$ cat src/rtl/unified_mem_arbiter_pkg.sv
// Shared types for the unified instruction/data memory arbiter.
package unified_mem_arbiter_pkg;

   typedef enum logic [1:0] {
      IDLE   = 2'd0,
      WAIT_F = 2'd1,
      WAIT_D = 2'd2
   } Arb_State_Case;

   typedef enum logic {
      OWNER_FETCH = 1'b0,
      OWNER_DATA  = 1'b1
   } Mem_Owner_Case;

endpackage

$ cat src/rtl/unified_mem_arbiter.sv
// Arbitrates the single-ported unified memory between fetch and load/store, one transaction outstanding.
// Define UMA_FAIR_EN to alternate between requesters on contention instead of fixed data-over-fetch priority.
module unified_mem_arbiter
   import unified_mem_arbiter_pkg::*;
#(
   parameter int ADDR_W = 32,
   parameter int DATA_W = 32
) (
   input  logic                clk,
   input  logic                rst_n,
   input  logic                if_req,
   input  logic [ADDR_W-1:0]   if_addr,
   output logic                if_gnt,
   output logic                if_rvalid,
   output logic [DATA_W-1:0]   if_rdata,
   input  logic                d_req,
   input  logic                d_we,
   input  logic [ADDR_W-1:0]   d_addr,
   input  logic [DATA_W-1:0]   d_wdata,
   input  logic [DATA_W/8-1:0] d_be,
   output logic                d_gnt,
   output logic                d_rvalid,
   output logic [DATA_W-1:0]   d_rdata,
   output logic                mem_req,
   output logic                mem_we,
   output logic [ADDR_W-1:0]   mem_addr,
   output logic [DATA_W-1:0]   mem_wdata,
   output logic [DATA_W/8-1:0] mem_be,
   input  logic                mem_gnt,
   input  logic                mem_rvalid,
   input  logic [DATA_W-1:0]   mem_rdata,
   output logic                spurious_rsp
);

   localparam int BE_W  = DATA_W / 8;
   localparam int OFF_W = $clog2(BE_W);
   localparam logic [ADDR_W-1:0] ALIGN_MASK = ~ADDR_W'((1 << OFF_W) - 1);

   Arb_State_Case state;
   logic          spurious_q;
   logic          sel_d;
   logic          sel_f;
   logic          idle;
   logic          grant;

`ifdef UMA_FAIR_EN
   Mem_Owner_Case last_owner;
`endif

   always_comb begin
      sel_d = d_req;
`ifdef UMA_FAIR_EN
      if (d_req && if_req) begin
         sel_d = (last_owner == OWNER_FETCH);
      end
`endif
      sel_f = if_req && !sel_d;
   end

   // Gating with rst_n keeps every combinational output at 0 while reset is held.
   assign idle  = rst_n && (state == IDLE);
   assign grant = idle && (if_req || d_req) && mem_gnt;

   always_comb begin
      mem_req   = idle && (if_req || d_req);
      mem_we    = 1'b0;
      mem_addr  = '0;
      mem_wdata = '0;
      mem_be    = '0;
      if (mem_req) begin
         if (sel_d) begin
            mem_we    = d_we;
            mem_addr  = d_addr & ALIGN_MASK;
            mem_wdata = d_wdata;
            mem_be    = d_be;
         end else begin
            mem_addr  = if_addr & ALIGN_MASK;
            mem_be    = '1;
         end
      end
   end

   always_comb begin
      if_gnt    = idle && sel_f && mem_gnt;
      d_gnt     = idle && sel_d && mem_gnt;
      if_rvalid = rst_n && (state == WAIT_F) && mem_rvalid;
      d_rvalid  = rst_n && (state == WAIT_D) && mem_rvalid;
      if_rdata  = if_rvalid ? mem_rdata : '0;
      d_rdata   = d_rvalid  ? mem_rdata : '0;
   end

   assign spurious_rsp = spurious_q;

   always_ff @(posedge clk or negedge rst_n) begin
      if (!rst_n) begin
         state      <= IDLE;
         spurious_q <= 1'b0;
`ifdef UMA_FAIR_EN
         last_owner <= OWNER_FETCH;
`endif
      end else begin
         case (state)
            IDLE: begin
               // A response with nothing outstanding (even alongside a grant) is never routed.
               if (mem_rvalid) begin
                  spurious_q <= 1'b1;
               end
               if (grant) begin
                  state <= sel_d ? WAIT_D : WAIT_F;
`ifdef UMA_FAIR_EN
                  last_owner <= sel_d ? OWNER_DATA : OWNER_FETCH;
`endif
               end
            end
            WAIT_F, WAIT_D: begin
               if (mem_rvalid) begin
                  state <= IDLE;
               end
            end
            default: state <= IDLE;
         endcase
      end
   end

endmodule

$ cat config.mk
export PLATFORM = ihp-sg13g2
export DESIGN_NAME = unified_mem_arbiter
export DESIGN_NICKNAME = d
export VERILOG_FILES = /design/src/rtl/unified_mem_arbiter_pkg.sv /design/src/rtl/unified_mem_arbiter.sv
export SDC_FILE = /design/constraint.sdc
export NUM_CORES = 1
export LEC_CHECK = 0
export BUFFER_PORTS_ARGS = -buffer_cell sg13g2_buf_2
export CAP_MARGIN = 20
export CORE_MARGIN = 17
export CORE_UTILIZATION = 27
export CTS_BUF_LIST = sg13g2_buf_4 sg13g2_buf_8 sg13g2_buf_16
export CTS_CLUSTER_SIZE = 7
export DETAILED_ROUTE_END_ITERATION = 10
export PLACE_DENSITY = 0.9
export SLEW_MARGIN = 0
export SYNTH_ARGS = -nofsm -noshare
export SYNTH_HDL_FRONTEND = slang
export SYNTH_SLANG_ARGS = --single-unit
$ cat constraint.sdc
create_clock -name clk -period 0.8 [get_ports clk]
set_input_delay 0.08 -clock clk [delete_from_list [all_inputs] [get_ports clk]]
set_output_delay 0.08 -clock clk [all_outputs]
set_load 0.01 [all_outputs]
==> flow_summary_export.csv, run 1 <==
group,metric,value,unit
timing,drv_slew,0,
synthesis,synthCells,240,
synthesis,synth-seq-cells,3,
global_route,grtUsageTotal,0.104,
routing,via_per_inst,4.73,
routing,drtIter0Drc,194,
global_route,grt_max_degree,9,
pwr,power,1530,uW
worst_setup_path,rrSetupSlack,0.04,ns
hold_path,min_path_type,"in -> async",
worst_setup_path,crit_family,"buffers and inverters",
pwr,switching_share,0.326,
cells_and_area,drive_gt1_frac,0.650,
worst_setup_path,cp.arrival,0.99,ns
cts,cts_max_level,1,
global_route,antenna_found_initial,0,
die,rows,24,
die,die_area,0.0168,mm^2
die,die_w,129,um
run_status,violations,"negative setup slack",
die,die_h,129,um
timing,fanout_violations,0,
die,ioPinCount,278,
routing,wirelength,14700,um
global_route,grt_pass1_vias,2453,
die,start_util,0.285,
routing,drc,0,
cts,cts_buffer_depth,2,
cells_and_area,design_area,0.00611,mm^2
routing,vias,2633,
timing,finalSetupViolations,136,
pwr,internal-power,1030,uW
synthesis,synth_most_common_cell,"and2_1",
worst_setup_path,r2r-start,"state[0]$_DFFE_PN0P_",
timing,hold_viol,0,
timing,timing.final.crit_share,1.34,
synthesis,syn_area,0.00246,mm^2
placement,port_buffers,271,
worst_setup_path,startpoint,"state[0]$_DFFE_PN0P_",
cts,clkSlewWorstSetupHoldPaths,0.03,ns
worst_setup_path,path_cells,"nor2_2, buf_1, nand3_1, buf_8, buf_8, a21oi_2, buf_2",
placement,post_dp_cell_area,0.00506,mm^2
pwr,p_per_area,251,mW/mm^2
worst_setup_path,reg2regPathDepth,5,
cts,cts_sinks,3,
synthesis,synth_area_per_cell,10.3,um^2
worst_setup_path,timing.critical_path.mode_cell,"buf_8",
pwr,clock_power_share,0.122,
worst_setup_path,critPathCaptureType,"output port",
timing,fmax,931,MHz
synthesis,synth_ff_type,"dfrbpq_1",
run_status,status,"finished with violations",
cts,insertion_delay,0.15,ns
global_route,grt_overflow_total,0,
synthesis,ys_seq_area_frac,0.0597,
worst_setup_path,crit_buf_inv,4,
worst_setup_path,rr_endpoint,"state[0]$_DFFE_PN0P_",
timing,setup_slack,-0.274,ns
die,core_area,0.00862,mm^2
pwr,pwr-share-comb,0.741,
synthesis,synth.distinct_cells,20,
synthesis,synth_area_leader_cell,"and2_1",
die,nWellTaps,0,
routing,ant_nets,0,
worst_setup_path,cp.required,0.72,ns
routing,wl_per_cell,26.5,um
pwr,worst_ir_drop_vdd,2200,uV
pwr,p_leak,0.237,uW
synthesis,yosys_warnings,1,
cells_and_area,area_delta_synth_final,148,%
worst_setup_path,crit_path_start_kind,"flop",
cts,postCtsHoldBufs,0,
worst_setup_path,cp_num_cells,7,
cells_and_area,diodes,0,
timing,fin_skew,0.000194,ns
flow_run,cap_viol_max_count,0,
worst_setup_path,slowest_stage,"dfrbpq_2",
routing,first_pass_iters,4,
worst_setup_path,cpPeakStageDelay,0.19,ns
synthesis,ys_top_cells_by_count,"98 x and2_1, 34 x a21oi_1, 32 x nor2_1, 31 x nor2b_1, 7 x buf_8",
synthesis,synth_top_area_frac,0.361,
cells_and_area,post-route-util,0.708,
cells_and_area,nets,697,
worst_setup_path,worst-setup-path-type,"reg -> out",
timing,relSlewSlack,0.935,
pwr,power_frac_seq,0.137,
pwr,p_sw,500,uW
worst_setup_path,cp-endpoint,"mem_be[2]",
placement,gp_routability_congestion,0.627,
timing,period_needed,1.07,ns
cts,cts_buffers,3,
timing,rsz0062_at_grt,"true",
timing,tightestPinTransition,0.164,ns
cts,cts_tree,"done",
worst_setup_path,path_max_fanout,7,
cts,cts_root_buf,"buf_4",
placement,dp_hpwl,12200,um
synthesis,netlist_top_cells_area,"and2_1 36%, a21oi_1 13%, nor2b_1 11%, nor2_1 9.4%, buf_8 6.7%",
global_route,grt_pass1_wl,18900,um
layout make-up:
class                   count  area, um^2
repair buffers            335        3870
fillers                   425        2510
multi-input cells         208        1980
flip-flops and latches      3         151
clock buffers               3        43.5
inverters                   5        39.9
tie cells                   2        14.5
clock inverters             1        5.44
layout by cell type, fill, tap and decap left out:
cell type,n
a21o_1,2
a21oi_1,32
a21oi_2,2
and2_1,98
and3_2,1
and4_1,1
buf_1,19
buf_16,15
buf_2,279
buf_4,3
buf_8,22
dfrbpq_1,1
dfrbpq_2,2
inv_1,5
inv_8,1
nand2_2,1
nand2b_1,1
nand2b_2,1
nand3_1,1
nor2_2,35
nor2b_1,31
or2_1,2
tielo,2
cell families after synthesis:
kind of cell / count (synthesis) / share of synthesized area
flip-flops: 3 / 0.0597
AND/OR/NAND/NOR: 172 / 0.617
AO/OA/AOI/OAI: 36 / 0.136
other: 1 / 0.00295
buffers and inverters: 28 / 0.184
per-layer routing:
layer,routed length [um],track usage
Metal4,401,0.00315
Metal3,6150,0.153
Metal2,8190,0.273
Metal5,0,0
repair_timing:
action	CTS	global route
gates resized for setup	45	57
setup buffers	19	8
endpoints found under the setup margin	136	138
pin swaps	106	29
worst reg2reg max path, delay by kind of cell (launching register included):
kind | cells | stage delay [ns]
buf+inv | 2 | 0.16
simple gates | 3 | 0.30
flops | 1 | 0.19
registers in the layout (all words and copies together), names as in the netlist:
| name | flops |
|---|---|
| spurious_rsp | 1 |
| state | 2 |
power groups by stage:
stage	registers [uW]	clock network, uW	logic, uW
2_1_floorplan	209	0	379
3_3_place_gp	209	0	811
3_5_place_dp	209	0	837
4_1_cts	209	191	959
5_1_grt	211	203	1210
6_report	210	187	1140
stage by stage:
| step | worst slack (ns) | TNS [ns] | cells | hold WS [ns] |
|---|---|---|---|---|
| finish | -0.274 | -31.04 | 557 | 0.118 |
| global route | -0.343 | -39.72 | 557 | 0.121 |
| CTS | -0.273 | -32.33 | 559 | 0.121 |
| detailed placement | -0.168 | -12.32 | 538 | 0.277 |
| global placement | -0.114 | -8.52 | 538 | 0.274 |
| floorplan | 0.0529 | 0 | 241 | 0.177 |
how the worst min path moves through the flow:
stage                                  start                       end  slack [ns]  cells after the start
detailed placement                     rst_n  spurious_rsp$_DFFE_PN0P_        0.28                      1
finish                                 rst_n  spurious_rsp$_DFFE_PN0P_        0.12                      1
global route                           rst_n  spurious_rsp$_DFFE_PN0P_        0.12                      1
floorplan                              rst_n  spurious_rsp$_DFFE_PN0P_        0.18                      0
CTS                                    rst_n  spurious_rsp$_DFFE_PN0P_        0.12                      1
global placement    spurious_rsp$_DFFE_PN0P_  spurious_rsp$_DFFE_PN0P_        0.27                      1
Power figures use the tool's default switching activity.
==> run 2, diff against run 1 <==
- CORE_UTILIZATION: 27 -> 33
- PLACE_DENSITY: 0.9 -> 0.95
- SETUP_SLACK_MARGIN: unset -> 0.2
- clock period: 0.8 -> 1.3 ns (I/O delays scaled with it)
==> flow_summary_export.csv, run 2 (synthesis results as in run 1) <==
group,metric,value,unit
cts,cts_buffers,3,
timing,fin_skew,0.00232,ns
die,start_util,0.344,
placement,dp_hpwl,12100,um
cells_and_area,instances_no_fill,537,
global_route,gr-usage-metal2,0.315,
timing,finalSetupViolations,0,
global_route,grt_pass1_vias,2358,
cells_and_area,largest_register_ffs,2,
routing,wirelength,14200,um
worst_setup_path,path_cells,"nor2_2, and3_2, buf_8, buf_8, and2_1, buf_2",
cts,cts_buffer_depth,2,
pwr,p_leak,0.176,uW
cells_and_area,final_common_cell,"buf_2",
worst_setup_path,crit_buf_inv,3,
die,nWellTaps,0,
cells_and_area,fillCellCount,360,
global_route,grtUsageTotal,0.117,
global_route,grt_pass1_wl,18500,um
global_route,grt_overflow_total,0,
routing,wl_metal4,609,um
die,die_area,0.0145,mm^2
timing,hold_slack,0.184,ns
cells_and_area,drive_gt1_frac,0.585,
worst_setup_path,slowest_stage,"dfrbpq_2",
die,core_area,0.00715,mm^2
worst_setup_path,crit_family,"simple AND/OR/NAND/NOR gates",
cts,cts_max_level,1,
worst_setup_path,crit_path_start_kind,"flop",
cells_and_area,nets,677,
timing,rsz0062_at_grt,"true",
global_route,antenna_found_initial,0,
cells_and_area,mostFrequentLayoutCells,"279 x buf_2, 98 x and2_1, 33 x a21oi_1",
timing,period_needed,1.11,ns
pwr,worst_ir_drop_vdd,1890,uV
die,die_w,120,um
worst_setup_path,critPathCaptureType,"output port",
cells_and_area,diodes,0,
placement,port_buffers,271,
worst_setup_path,cp.required,1.17,ns
cells_and_area,area_delta_synth_final,112,%
routing,vias,2585,
placement,place_inst,517,
routing,drtIter0Drc,201,
global_route,use_metal4,0,
timing,timing.final.crit_share,0.851,
routing,metal2_length,7660,um
worst_setup_path,path_max_fanout,8,
placement,dp_slack,0.182,ns
cts,insertion_delay,0.15,ns
cells_and_area,top_register,"state",
timing,fmax,904,MHz
routing,wl_per_cell,26.4,um
cts,postCtsHoldBufs,0,
cts,clkSlewWorstSetupHoldPaths,0.03,ns
die,ioPinCount,278,
routing,drc,0,
cts,cts_root_buf,"buf_4",
worst_setup_path,cpPeakStageDelay,0.19,ns
worst_setup_path,cp.arrival,0.98,ns
routing,via_per_inst,4.81,
run_status,status,"completed",
flow_run,cap_viol_max_count,0,
cts,cts_tree,"done",
timing,relSlewSlack,0.940,
timing,fanout_violations,0,
timing,setup_slack,0.193,ns
die,die_h,120,um
timing,tightestPinTransition,0.150,ns
routing,first_pass_iters,5,
global_route,busiest_layer,"Metal2",
pwr,p_per_area,153,mW/mm^2
routing,wl_metal3,5910,um
placement,gp_routability_congestion,0.659,
global_route,use_metal3,0.171,
die,rows,22,
worst_setup_path,worst-setup-path-type,"reg -> out",
timing,setup_tns,0,ns
cts,cts_sinks,3,
hold_path,min_path_type,"in -> reg",
timing,hold_viol,0,
timing,drv_slew,0,
routing,ant_nets,0,
worst_setup_path,timing.critical_path.mode_cell,"buf_8",
global_route,grt_max_degree,9,
## run 2: cell types whose count changed in the layout (fill, tap and decap cells not counted), sizes merged
cell  change
buf      -20
## run 2: cell type report
cell class,instances,area [um^2],share of cell area
Inverter,5,27.2,0.00523
Tie cell,2,14.5,0.00279
Clock buffer,3,43.5,0.00837
Multi-Input combinational cell,208,1870,0.359
Timing Repair Buffer,315,3100,0.595
Sequential cell,3,151,0.0289
Clock inverter,1,5.44,0.00105
## run 2: through the flow
| stage | total power, uW | cell area [um^2] | util |
|---|---|---|---|
| after CTS | 734 | 4820 | 0.674 |
| after global placement | 581 | 4700 | 0.658 |
| after floorplan | 362 | 2470 | - |
| after detailed placement | 598 | 4700 | 0.658 |
| final | 796 | 5210 | 0.729 |
| after global routing | 852 | 5210 | 0.729 |
## run 2: timing repair
item | 4_1_cts | 5_1_grt
hold endpoints to repair | 0 | 0
setup buffers | 4 | 12
setup endpoints to repair | 103 | 124
gates cloned | 0 | 0
resized for setup | 18 | 36
pin swaps | 2 | 31
## run 2: per-layer routing
| metal | vias to the layer above | part of all wire |
|---|---|---|
| Metal5 | - | 0 |
| Metal4 | 0 | 0.043 |
| Metal3 | 117 | 0.42 |
| Metal2 | 1134 | 0.54 |
| Metal1 | 1334 | - |
## run 2: power by group
part | total [uW] | internal [uW] | switching [uW]
Sequential | 130 | 127 | 2.54
Combinational | 546 | 311 | 235
Clock | 120 | 86.0 | 33.4
Total | 796 | 524 | 271
## run 2: worst paths after layout
| path | depth (start not counted) | from | slack (ns) | to |
|---|---|---|---|---|
| worst min-delay path | 2 | mem_gnt | 0.18 | state[1]$_DFFE_PN0P_ |
| max in group asynchronous | 1 | rst_n | 1.08 | state[1]$_DFFE_PN0P_ |
| worst min register to register | 1 | spurious_rsp$_DFFE_PN0P_ | 0.29 | spurious_rsp$_DFFE_PN0P_ |
| worst max-delay path | 6 | state[1]$_DFFE_PN0P_ | 0.19 | mem_wdata[27] |
| worst max register to register | 5 | state[1]$_DFFE_PN0P_ | 0.47 | state[1]$_DFFE_PN0P_ |
| min in group asynchronous | 1 | rst_n | 0.20 | state[0]$_DFFE_PN0P_ |
==> run 3, diff against run 2 <==
- CORE_UTILIZATION: 33 -> 30
- PLACE_DENSITY: 0.95 -> 0.94
- SLEW_MARGIN: 0 -> 20
- clock period: 1.3 -> 1.15 ns (I/O delays scaled with it)
==> flow_summary_export.csv, run 3 (synthesis results as in run 1) <==
group,metric,value,unit
cells_and_area,nets,699,
worst_setup_path,cp.required,1.03,ns
timing,tightestPinTransition,0.151,ns
placement,dp_hpwl,11900,um
timing,fmax,898,MHz
placement,post_dp_cell_area,0.00478,mm^2
routing,first_pass_iters,4,
flow_run,cap_viol_max_count,0,
global_route,antenna_found_initial,0,
cells_and_area,design_area,0.00571,mm^2
cells_and_area,drive_gt1_frac,0.642,
run_status,status,"completed",
cts,clkSlewWorstSetupHoldPaths,0.03,ns
worst_setup_path,crit_path_start_kind,"flop",
cells_and_area,largest_register_ffs,2,
timing,fin_skew,0.00137,ns
hold_path,worstHoldStart,"mem_gnt",
die,nWellTaps,0,
pwr,p_per_area,176,mW/mm^2
die,die_area,0.0155,mm^2
routing,wl_per_cell,26.1,um
die,core_area,0.00785,mm^2
routing,drtIter0Drc,237,
worst_setup_path,critPathCaptureType,"output port",
cts,insertion_delay,0.16,ns
routing,ant_nets,0,
placement,dp_slack,0.0710,ns
routing,wl_metal4,357,um
worst_setup_path,reg2regPathDepth,11,
timing,period_needed,1.11,ns
cts,cts_root_buf,"buf_4",
routing,drc,0,
die,die_w,125,um
cells_and_area,top_register,"state",
timing,finalSetupViolations,0,
global_route,grtUsageTotal,0.119,
worst_setup_path,r2r-start,"state[0]$_DFFE_PN0P_",
cells_and_area,ff_latch_area,151,um^2
global_route,grt_pass1_vias,2511,
die,rows,23,
placement,gp_routability_congestion,0.634,
cells_and_area,diodes,0,
timing,drv_slew,0,
hold_path,min_path_type,"in -> reg",
global_route,grt_overflow_total,0,
cells_and_area,multi_input_area,0.00199,mm^2
die,ioPinCount,278,
timing,fanout_violations,0,
timing,timing.final.crit_share,0.969,
cts,cts_buffer_depth,2,
routing,vias,2639,
worst_setup_path,cp.arrival,1.00,ns
cts,cts_buffers,3,
routing,wl_metal3,6020,um
cts,cts_max_level,1,
worst_setup_path,rrSetupSlack,0.06,ns
timing,hold_viol,0,
hold_path,worstHoldEndpoint,"state[1]$_DFFE_PN0P_",
worst_setup_path,worst-setup-path-type,"reg -> out",
pwr,power,1000,uW
timing,setup_slack,0.0361,ns
cells_and_area,mostFrequentLayoutCells,"287 x buf_2, 98 x and2_1, 35 x nor2_2",
worst_setup_path,rr_endpoint,"state[1]$_DFFE_PN0P_",
cells_and_area,final_common_cell,"buf_2",
pwr,worst_ir_drop_vdd,1870,uV
timing,relSlewSlack,0.940,
hold_path,hold_path_depth,2,
worst_setup_path,path_max_fanout,8,
timing,rsz0062_at_grt,"true",
routing,via_per_inst,4.72,
cts,cts_sinks,3,
placement,port_buffers,271,
global_route,grt_pass1_wl,20100,um
die,die_h,125,um
routing,metal2_length,8190,um
global_route,grt_max_degree,9,
routing,wirelength,14600,um
pwr,p_leak,0.201,uW
cells_and_area,area_delta_synth_final,132,%
die,start_util,0.314,
cells_and_area,fillCellCount,396,
cts,cts_tree,"done",
==> run 3: changes by cell type in the layout (fill, tap and decap cells not counted), sizes merged <==
| cell | previous run | this run |
|---|---|---|
| buf | 318 | 340 |
==> run 3: layout make-up <==
type / count / area share
multi-input combinational: 208 / 0.349
clock buffer: 3 / 0.00763
clock inverter: 1 / 0.000954
sequential: 3 / 0.0264
tie: 2 / 0.00254
inverter: 5 / 0.00509
timing repair buffer: 337 / 0.609
==> run 3: where the power goes <==
part | internal [uW] | switching [uW]
combinational | 412 | 303
clock | 97.4 | 43.9
sequential | 144 | 2.51
==> run 3: stage by stage <==
step,cells,hold slack [ns],TNS [ns],util
floorplan,241,0.212,0,-
global placement,520,0.272,0,0.610
detailed placement,520,0.276,0,0.610
CTS,556,0.161,0,0.709
global route,559,0.163,-0.226,0.728
finish,559,0.160,0,0.728
==> run 3: worst max-delay path by stage <==
stage / startpoint / to / slack (ns) / depth (start not counted)
after floorplan: state[0]$_DFFE_PN0P_ / mem_wdata[10] / 0.37 / 5
after detailed placement: d_req / mem_addr[23] / 0.07 / 8
after CTS: state[1]$_DFFE_PN0P_ / mem_wdata[16] / 0.04 / 5
after global placement: d_req / mem_addr[19] / 0.12 / 8
final: state[0]$_DFFE_PN0P_ / mem_addr[18] / 0.04 / 6
after global routing: state[0]$_DFFE_PN0P_ / mem_wdata[16] / -0.02 / 5
==> run 3: routing by layer <==
metal | part of all wire | vias up | global-route usage
Metal5 | 0 | - | 0
Metal4 | 0.025 | 0 | 0.00306
Metal3 | 0.41 | 81 | 0.173
Metal2 | 0.56 | 1186 | 0.318
Metal1 | - | 1372 | -
==> run 3: worst max-delay path: stages (launching register included) <==
cell and delay, ns:
dfrbpq_2 0.19, nor2_2 0.08, nand3_1 0.14, buf_2 0.15, buf_8 0.11, nor2_2 0.07
buf_2 0.10
==> run 3: repair_timing <==
| action | CTS | global route |
|---|---|---|
| setup buffers | 32 | 3 |
| pin swaps | 121 | 15 |
| resized for setup | 81 | 17 |
| hold buffers | 0 | 0 |
| gates cloned | 0 | 0 |
| endpoints found under the setup margin | 131 | 138 |
| hold endpoints to repair | 0 | 0 |
